$ cat src/rtl/down_counter_if.sv
// Load/control/status bundle for down_counter. The master side drives
// load and run requests, and the slave side (the counter) reports its status.
interface down_counter_if #(
  parameter int WIDTH    = 8,
  parameter int PS_WIDTH = 8
);
  logic                load_valid;
  logic                load_ready;
  logic [WIDTH-1:0]    load_value;
  logic                load_auto;
  logic [PS_WIDTH-1:0] prescale;
  logic                start;
  logic                stop;
  logic [WIDTH-1:0]    out;
  logic                tc;
  logic                busy;

  modport master (
    output load_valid, load_value, load_auto, prescale, start, stop,
    input  load_ready, out, tc, busy
  );

  modport slave (
    input  load_valid, load_value, load_auto, prescale, start, stop,
    output load_ready, out, tc, busy
  );
endinterface

$ cat src/rtl/down_counter.sv
// Prescaled down counter with one-shot/periodic reload, pause/resume and a
// single-cycle terminal-count pulse.
module down_counter #(
  parameter int WIDTH    = 8,
  parameter int PS_WIDTH = 8
) (
  input  logic          clk,
  input  logic          rst,
  down_counter_if.slave bus
);
  localparam logic [1:0] IDLE  = 2'd0;
  localparam logic [1:0] RUN   = 2'd1;
  localparam logic [1:0] PAUSE = 2'd2;

  logic [1:0]          state;
  logic [WIDTH-1:0]    cnt;
  logic [WIDTH-1:0]    rld;
  logic                mode;
  logic                tc_r;
  logic [PS_WIDTH-1:0] ps_cnt;
  logic [PS_WIDTH-1:0] ps_lat;
  logic                load;
  logic                tick;

  assign bus.load_ready = (state != RUN);
  assign bus.busy       = (state == RUN);
  assign bus.out        = cnt;
  assign bus.tc         = tc_r;

  // Loads are only accepted outside RUN, so load priority needs no extra gating.
  assign load = bus.load_valid && (state != RUN);
  assign tick = (state == RUN) && !bus.stop && (ps_cnt == ps_lat);

  always_ff @(posedge clk) begin
    if (rst) begin
      state  <= IDLE;
      cnt    <= '0;
      rld    <= '0;
      mode   <= 1'b0;
      tc_r   <= 1'b0;
      ps_cnt <= '0;
      ps_lat <= '0;
    end else begin
      tc_r <= 1'b0;
      if (load) begin
        cnt    <= bus.load_value;
        rld    <= bus.load_value;
        mode   <= bus.load_auto;
        ps_cnt <= '0;
        state  <= IDLE;
      end else begin
        case (state)
          IDLE: begin
            if (bus.start && (cnt != '0)) begin
              ps_lat <= bus.prescale;
              ps_cnt <= '0;
              state  <= RUN;
            end
          end
          RUN: begin
            if (bus.stop) begin
              state <= PAUSE;
            end else if (tick) begin
              ps_cnt <= '0;
              if (cnt > WIDTH'(1)) begin
                cnt <= cnt - WIDTH'(1);
              end else if (mode) begin
                // Periodic expiry reloads directly, so out never shows zero.
                cnt  <= rld;
                tc_r <= 1'b1;
              end else begin
                cnt   <= '0;
                tc_r  <= 1'b1;
                state <= IDLE;
              end
            end else begin
              ps_cnt <= ps_cnt + PS_WIDTH'(1);
            end
          end
          PAUSE: begin
            if (bus.start && !bus.stop) begin
              state <= RUN;
            end
          end
          default: state <= IDLE;
        endcase
      end
    end
  end
endmodule
$ cat src/flat_wrapper.sv
// flat-port wrapper written by rule: the top's interface ports become plain ports
module down_counter_flat 
#(
  parameter int WIDTH    = 8,
  parameter int PS_WIDTH = 8
)
  (clk, rst, bus_load_valid, bus_load_value, bus_load_auto, bus_prescale, bus_start, bus_stop, bus_load_ready, bus_out, bus_tc, bus_busy);
  down_counter_if #(.WIDTH(WIDTH), .PS_WIDTH(PS_WIDTH)) bus_i ();
  input  logic clk;
  input  logic rst;
  input wire logic [$bits(bus_i.load_valid)-1:0] bus_load_valid;
  input wire logic [$bits(bus_i.load_value)-1:0] bus_load_value;
  input wire logic [$bits(bus_i.load_auto)-1:0] bus_load_auto;
  input wire logic [$bits(bus_i.prescale)-1:0] bus_prescale;
  input wire logic [$bits(bus_i.start)-1:0] bus_start;
  input wire logic [$bits(bus_i.stop)-1:0] bus_stop;
  output wire logic [$bits(bus_i.load_ready)-1:0] bus_load_ready;
  output wire logic [$bits(bus_i.out)-1:0] bus_out;
  output wire logic [$bits(bus_i.tc)-1:0] bus_tc;
  output wire logic [$bits(bus_i.busy)-1:0] bus_busy;
  assign bus_i.load_valid = bus_load_valid;
  assign bus_i.load_value = bus_load_value;
  assign bus_i.load_auto = bus_load_auto;
  assign bus_i.prescale = bus_prescale;
  assign bus_i.start = bus_start;
  assign bus_i.stop = bus_stop;
  assign bus_load_ready = bus_i.load_ready;
  assign bus_out = bus_i.out;
  assign bus_tc = bus_i.tc;
  assign bus_busy = bus_i.busy;
  down_counter #(.WIDTH(WIDTH), .PS_WIDTH(PS_WIDTH)) u_core (.clk(clk), .rst(rst), .bus(bus_i));
endmodule
$ cat config.mk
export PLATFORM = asap7
export DESIGN_NAME = down_counter_flat
export DESIGN_NICKNAME = d
export VERILOG_FILES = /design/src/rtl/down_counter_if.sv /design/src/rtl/down_counter.sv /design/src/flat_wrapper.sv
export SDC_FILE = /design/constraint.sdc
export NUM_CORES = 1
export LEC_CHECK = 0
export BUFFER_PORTS_ARGS = -buffer_cell BUFx4_ASAP7_75t_R
export CAP_MARGIN = 10
export CORE_MARGIN = 1
export CORE_UTILIZATION = 40
export CORNER = WC
export DETAILED_ROUTE_END_ITERATION = 12
export HOLD_SLACK_MARGIN = 2.0
export PLACE_DENSITY = 0.66
export SETUP_SLACK_MARGIN = 30.0
export SYNTH_ARGS = -nofsm -noshare
export SYNTH_HDL_FRONTEND = slang
export SYNTH_SLANG_ARGS = --single-unit
$ cat constraint.sdc
# times in ps, capacitances in fF
create_clock -name clk -period 700 [get_ports clk]
set_input_delay 105 -clock clk [delete_from_list [all_inputs] [get_ports clk]]
set_output_delay 105 -clock clk [all_outputs]
set_load 1 [all_outputs]
==> qor.txt, run 1 <==
outcome - finished, final reports clean
worst-skew pair later-pin latency - 79 ps
Hold EP - u_core.rld[0]$_SDFFE_PP0P_
Max Cap Viol - 0
Layout Skew - 8.67 ps
IO Count - 33
dpl hpwl - 404 um
filler cell count - 387
via/cell ratio - 6.39
GRT overflow - 0
worst path required time - 764 ps
Worst Path Arrival - 521 ps
CTS tree - done
largest net degree at the start of global routing - 21
CTS max path bufs - 2
H-tree levels - 2
worst vdd ir - 0.000883 V
routed via count - 2065
Static Leak - 410 nW
syn nets - 264
non-filler cells, final - 323
root buffer cell - BUFx2
Slew Viols, Final - 0
placed cells - 315
most frequent cells in the layout - 36 x DFFHQNx1, 32 x BUFx4, 27 x INVx1
CTS clk-pin slew, worst paths - 55 ps
final worst-path cycle share - 65.2%
Residual DRC - 0
register area share after synthesis - 34.4%
post-synth top area share - 34.4%
# hold bufs at CTS - 0
n_diodes - 0
largest area contributor in the netlist - DFFHQNx1
worst flop-to-flop path startpoint - u_core.state[1]$_SDFFE_PP0P_
Nets - 280
synth top area cells - DFFHQNx1 34%, OA211x2 7.3%, AO21x1 5.5%, XNOR2x2 5.3%, BUFx2 4.1%
Crit path max-delay family - compound AO/OA/AOI/OAI gates
Die Area - 115 um2
CP Launch Type - flip-flop
WHS Path Cells - 3
post-synth cell types - 29
drt pass-1 iters - 3
layout cell share with drive strength beyond 1 - 39.4%
hold path start - bus_load_value[0]
drt wl/cell - 1.63 um
post-cts resize count - 0
FF-to-FF End - u_core.ps_cnt[4]$_SDFFE_PP0P_
register area - 10.5 um2
CP peak stage delay - 116 ps
crit-path cells - INVx1 -> OAI21x1 -> AND2x2 -> OA211x2 -> AND3x1
area grow syn2layout - 11.7%
final RePlAce weighted congestion - 0.520
commonest non-fill, non-tap cell in the layout - DFFHQNx1
Synth Register Bits - 36
final-report hold violation count - 0
r2r setup slk - 244 ps
worst min path class - input port to flip-flop
Port Buffers - 32
pwr/cell area - 3600 nW/um2
final setup fails - 0
# Post-CTS Setup Buffers - 0
Die Y - 10.7 um
worst reg-to-reg path cell count - 5
Iter 0 DRT Violations - 84
max frequency - 2190 MHz
CP Max Fanout - 18
area of the multi-input gates - 16.6 um2
Yosys warning count - 1
hold_ws - 62.1 ps
Post-DP Area - 33.4 um2
total negative slack - 0 ps
Buf/Inv on CP - 1
Worst-Margin Slew - 210 ps
core area - 75.1 um2
Syn Std Cell Area - 30.5 um2
Tmin final - 456 ps
Die W - 10.7 um
GRT Util Overall - 5.99%
Critical Path Slowest Stage Cell - DFFHQNx1
Post-Syn Area per Cell - 0.126 um2
Rows - 32
CTS Buf Count - 5
vias in the first global route - 1928
CTS sink count - 36
Post-Route WL - 527 um
Initial Utilization - 40.6%
RSZ-0062 raised after global routing - false
Slew HR - 34.3%
WS Path Type - flip-flop to flip-flop
Setup crit end kind - flip-flop
post-route ant nets - 0
Mapped Cells - 242
global-route wire length before repair - 880 um
design area - 34.1 um2
power by group:
group / leakage, nW / switching, W / total, W / internal (W)
clock network: 9.55 / 0.0000162 / 0.0000265 / 0.0000102
logic: 303 / 0.0000172 / 0.0000391 / 0.0000216
registers: 97.4 / 0.00000422 / 0.0000572 / 0.0000529
cell type report:
class,instances,area share [%]
Clock buffer,7,1.76
Clock inverter,1,0.214
Inverter,27,3.47
Multi-Input combinational cell,156,48.7
Sequential cell,36,30.8
Tap cell,64,5.48
Timing Repair Buffer,32,9.59
metal layers:
metal | GRT usage (%) | wire length, um | up-vias
M3 | 10.4 | 231 | 115
M6 | 0 | 0 | 0
M5 | 2.50 | 25 | 0
M1 | - | - | 852
M2 | 14.8 | 225 | 1072
M4 | 1.94 | 44 | 26
M7 | 0 | 0 | -
registers in the layout, summed over array words and instances (netlist names):
register / flops
u_core.mode: 1
u_core.ps_lat: 8
u_core.bus.out: 8
u_core.ps_cnt: 8
u_core.rld: 8
u_core.state: 2
u_core.bus.tc: 1
worst max path at each step:
stage	start	endpoint	slack, ps	depth (start not counted)
floorplan	u_core.state[1]$_SDFFE_PP0P_	u_core.ps_cnt[7]$_SDFFE_PP0P_	280	6
global placement	u_core.state[1]$_SDFFE_PP0P_	u_core.ps_cnt[5]$_SDFFE_PP0P_	255	5
detailed placement	u_core.state[1]$_SDFFE_PP0P_	u_core.ps_cnt[1]$_SDFFE_PP0P_	248	5
CTS	u_core.state[1]$_SDFFE_PP0P_	u_core.ps_cnt[4]$_SDFFE_PP0P_	244	5
global route	u_core.state[1]$_SDFFE_PP0P_	u_core.ps_cnt[4]$_SDFFE_PP0P_	221	5
finish	u_core.state[1]$_SDFFE_PP0P_	u_core.ps_cnt[4]$_SDFFE_PP0P_	244	5
Yosys cell counts:
| library cell | n |
|---|---|
| DFFHQNx1 | 36 |
| AO21x2 | 1 |
| AND4x2 | 2 |
| AOI21x1 | 8 |
| AO21x1 | 19 |
| AO221x1 | 1 |
| BUFx12f | 1 |
| INVx1 | 27 |
| OA211x2 | 19 |
| NOR2x1 | 6 |
| AOI211x1 | 3 |
| OR3x1 | 8 |
| NAND2x1 | 14 |
| XNOR2x2 | 10 |
| OR4x1 | 4 |
| BUFx6f | 5 |
| OR4x2 | 1 |
| AND2x2 | 9 |
| OAI21x1 | 9 |
| OA21x2 | 7 |
| OR2x2 | 8 |
| AND3x1 | 14 |
| AND5x1 | 2 |
| XOR2x2 | 4 |
| OR5x1 | 1 |
| BUFx2 | 17 |
| NAND3x1 | 1 |
| AND2x4 | 1 |
| AND4x1 | 4 |
worst min-delay path: stages:
cell	delay (ps)
BUFx4	34
INVx1	17
AOI21x1	16
cell families after synthesis:
logic type | after synthesis | synth area share, %
xor gates and xnor gates | 14 | 7.36
AOI/OAI and AO/OA | 67 | 24.1
buffers and inverters | 50 | 11.2
and+or+nand+nor | 75 | 22.9
DFF | 36 | 34.4
through the flow:
| step | worst slack (ps) | utilization, % | power [W] |
|---|---|---|---|
| final | 244 | 45.3 | 0.000123 |
| after floorplan | 280 | - | 0.0000935 |
| after detailed placement | 248 | 44.4 | 0.0000983 |
| after CTS | 244 | 45.3 | 0.000123 |
| after global routing | 221 | 45.3 | 0.000127 |
| after global placement | 255 | 44.4 | 0.0000985 |
(Power assumes the default switching activity.)
==> run 2, diff against run 1 <==
--- a/config.mk
+++ b/config.mk
@@ -5,6 +5,7 @@
 export SDC_FILE = /design/constraint.sdc
 export NUM_CORES = 1
 export LEC_CHECK = 0
+export ABC_AREA = 1
 export BUFFER_PORTS_ARGS = -buffer_cell BUFx4_ASAP7_75t_R
 export CAP_MARGIN = 10
 export CORE_MARGIN = 1
@@ -12,7 +13,7 @@
 export CORNER = WC
 export DETAILED_ROUTE_END_ITERATION = 12
 export HOLD_SLACK_MARGIN = 2.0
-export PLACE_DENSITY = 0.66
+export PLACE_DENSITY = 0.68
 export SETUP_SLACK_MARGIN = 30.0
 export SYNTH_ARGS = -nofsm -noshare
 export SYNTH_HDL_FRONTEND = slang
==> constraint.sdc (replaced) <==
# times in ps, capacitances in fF
create_clock -name clk -period 403 [get_ports clk]
set_input_delay 60.45 -clock clk [delete_from_list [all_inputs] [get_ports clk]]
set_output_delay 60.45 -clock clk [all_outputs]
set_load 1 [all_outputs]
==> run 2 against run 1 <==
Compared with the run above: non-clock buffer count grew 53; clock skew grew 0.55 ps; first-iteration DRC count shrank 45%; critical path depth grew 3; worst hold slack lost 43 ps; sequential power grew 73%; count of clock-buffer cells in the layout is the same; flip-flop and latch count is the same; die area grew 5.7%; synthesized cell count grew 6.2%; largest cell class unchanged.
==> qor.txt, run 2 <==
core area - 79.9 um2 (+6.3%)
final-report hold violation count - 0 (unchanged)
final setup fails - 0 (unchanged)
Die W - 11.0 um (+2.8%)
most frequent cells in the layout - 41 x BUFx2, 36 x DFFHQNx1, 32 x BUFx4
global-route wire length before repair - 1000 um (+14%)
Port Buffers - 32 (unchanged)
worst vdd ir - 0.00157 V (+77%)
Synth Register Bits - 36 (unchanged)
RSZ-0062 raised after global routing - true
FF-to-FF End - u_core.bus.out[2]$_SDFFE_PP0P_
Worst Setup SP - u_core.ps_cnt[1]$_SDFFE_PP0P_
largest area contributor in the netlist - DFFHQNx1
largest net degree at the start of global routing - 21 (unchanged)
async set or reset register ratio after synthesis - 0% (unchanged)
worst reg-to-reg path cell count - 8 (+3)
cell with the most instances after synthesis - DFFHQNx1
CP Launch Type - flip-flop
Initial Utilization - 40.9% (+0.27 points)
Residual DRC - 0 (unchanged)
IO Count - 33 (unchanged)
Die Y - 11.0 um (+2.8%)
routed via count - 2396 (+16%)
Slew Viols, Final - 0 (unchanged)
Yosys warning count - 1 (unchanged)
Slew HR - 70.0% (+36 points)
post-route ant nets - 0 (unchanged)
root buffer cell - BUFx2
register area share after synthesis - 32.2% (-2.3 points)
synth top area cells - DFFHQNx1 32%, AOI21x1 8.2%, NOR2x1 8.0%, OAI21x1 5.4%, OA21x2 5.3%
Worst Path Arrival - 432 ps (-89 ps)
non-filler cells, final - 410 (+27%)
r2r setup slk - 29 ps (-215 ps)
placed cells - 364 (+16%)
worst flop-to-flop path startpoint - u_core.ps_cnt[1]$_SDFFE_PP0P_
Rows - 33 (+3.1%)
max frequency - 2670 MHz (+22%)
outcome - finished, final reports clean
Setup crit end kind - flip-flop
# hold bufs at CTS - 0 (unchanged)
final worst-path cycle share - 92.8% (+28 points)
WS Path Type - flip-flop to flip-flop
post-synth cell types - 28 (-3.4%)
drt wl/cell - 1.47 um (-9.9%)
Mapped Cells - 257 (+6.2%)
area grow syn2layout - 31.9%
CTS max path bufs - 2 (unchanged)
dpl hpwl - 436 um (+8.0%)
Post-Route WL - 603 um (+14%)
Die Area - 122 um2 (+5.7%)
Synth Flop Type - DFFHQNx1
commonest non-fill, non-tap cell in the layout - BUFx2
Post-DP Area - 38.6 um2 (+16%)
total negative slack - 0 ps (unchanged)
syn nets - 279 (+5.7%)
worst path required time - 461 ps (-304 ps)
CTS Buf Count - 5 (unchanged)
layout cell share with drive strength beyond 1 - 44.5% (+5.1 points)
CTS tree - done
design area - 43.0 um2 (+26%)
Post-Syn Area per Cell - 0.127 um2 (+0.78%)
GRT overflow - 0 (unchanged)
post-synth top area share - 32.2% (-2.3 points)
pwr/cell area - 6210 nW/um2 (+72%)
drt pass-1 iters - 4 (+1)
hold_ws - 19.0 ps (-43.0 ps)
CTS clk-pin slew, worst paths - 56 ps (+2 ps)
Nets - 365 (+30%)
CP Max Fanout - 8 (-10)
Worst-Margin Slew - 96.1 ps (-114 ps)
n_diodes - 0 (unchanged)
Iter 0 DRT Violations - 46 (-45%)
Tmin final - 374 ps (-82.4 ps)
worst-skew pair later-pin latency - 80 ps (about the same)
Max Cap Viol - 0 (unchanged)
vias in the first global route - 2294 (+19%)
final RePlAce weighted congestion - 0.526 (+1.2%)
H-tree levels - 2 (unchanged)
via/cell ratio - 5.84 (-8.6%)
synth cell count leaders - 36 x DFFHQNx1, 33 x INVx1, 30 x NOR2x1, 23 x AOI21x1, 18 x NAND2x1
crit path to - u_core.bus.out[2]$_SDFFE_PP0P_
Syn Std Cell Area - 32.6 um2 (+7.0%)
GRT Util Overall - 6.31% (+0.32 points)
Static Leak - 523 nW (+28%)
CTS sink count - 36 (unchanged)
worst min path class - input port to flip-flop
Layout Skew - 9.22 ps (+0.554 ps)
[run 2: how the worst min path moves through the flow]
stage,cells after the start,end,startpoint
4_1_cts,2,u_core.ps_lat[7]$_SDFFE_PP0P_,bus_prescale[7]
2_1_floorplan,2,u_core.state[1]$_SDFFE_PP0P_,bus_stop
3_5_place_dp,1,u_core.rld[4]$_SDFFE_PP0P_,u_core.rld[4]$_SDFFE_PP0P_
6_report,2,u_core.mode$_SDFFE_PP0P_,bus_load_auto
5_1_grt,2,u_core.mode$_SDFFE_PP0P_,bus_load_auto
3_3_place_gp,1,u_core.rld[4]$_SDFFE_PP0P_,u_core.rld[4]$_SDFFE_PP0P_
[run 2: cell type report]
class,count,area (um2)
Fill cell,421,36.8
Timing Repair Buffer,85,7.95
Sequential cell,36,10.5
Inverter,39,1.88
Clock buffer,7,0.642
Multi-Input combinational cell,176,20.1
Tap cell,66,1.92
Clock inverter,1,0.0729
[run 2: critical path, cell delays in order (launching register included)]
cell and delay (ps):
DFFHQNx1 108, XOR2x1 44, NOR2x1 24, NAND2x1 29, NOR2x2 27, AOI21x1 34, BUFx6f 44, AOI211x1 23
NOR2x1 20
[run 2: what timing repair did]
action / in CTS / in global routing
endpoints found under the setup margin: 32 / 27
gates cloned: 2 / 0
pin swaps: 8 / 21
gates resized for setup: 12 / 12
setup buffers: 29 / 7
[run 2: through the flow]
| step | util, % | total power (W) | setup WS [ps] |
|---|---|---|---|
| floorplan | - | 0.000181 | 11.4 |
| global placement | 48.3 | 0.000201 | 11.4 |
| detailed placement | 48.3 | 0.000201 | 7.33 |
| CTS | 52.7 | 0.000262 | 27.0 |
| global route | 53.9 | 0.000277 | 18.8 |
| finish | 53.9 | 0.000267 | 29.1 |
[run 2: power by group]
| part | switching, W | internal (W) | leakage (nW) | total (W) |
|---|---|---|---|---|
| clock | 0.0000285 | 0.0000208 | 11.0 | 0.0000493 |
| combinational | 0.0000588 | 0.0000598 | 415 | 0.000119 |
| sequential | 0.00000578 | 0.0000930 | 96.9 | 0.0000989 |
[run 2: layer usage]
| layer | routed length (um) | share of wire, % | vias up | global-route usage (%) |
|---|---|---|---|---|
| M1 | - | - | 998 | - |
| M2 | 259 | 43 | 1264 | 14.5 |
| M3 | 280 | 46 | 111 | 12.3 |
| M4 | 40 | 6.6 | 23 | 1.48 |
| M5 | 22 | 3.6 | 0 | 2.39 |
| M6 | 0 | 0 | 0 | 0 |
| M7 | 0 | 0 | - | 0 |
[run 2: cell families after synthesis]
logic type      Yosys count  synth area share (%)
compound gates           76                  26.5
buf+inv                  45                  7.33
flops                    36                  32.2
xor+xnor                 14                  7.06
simple gates             86                  27.0
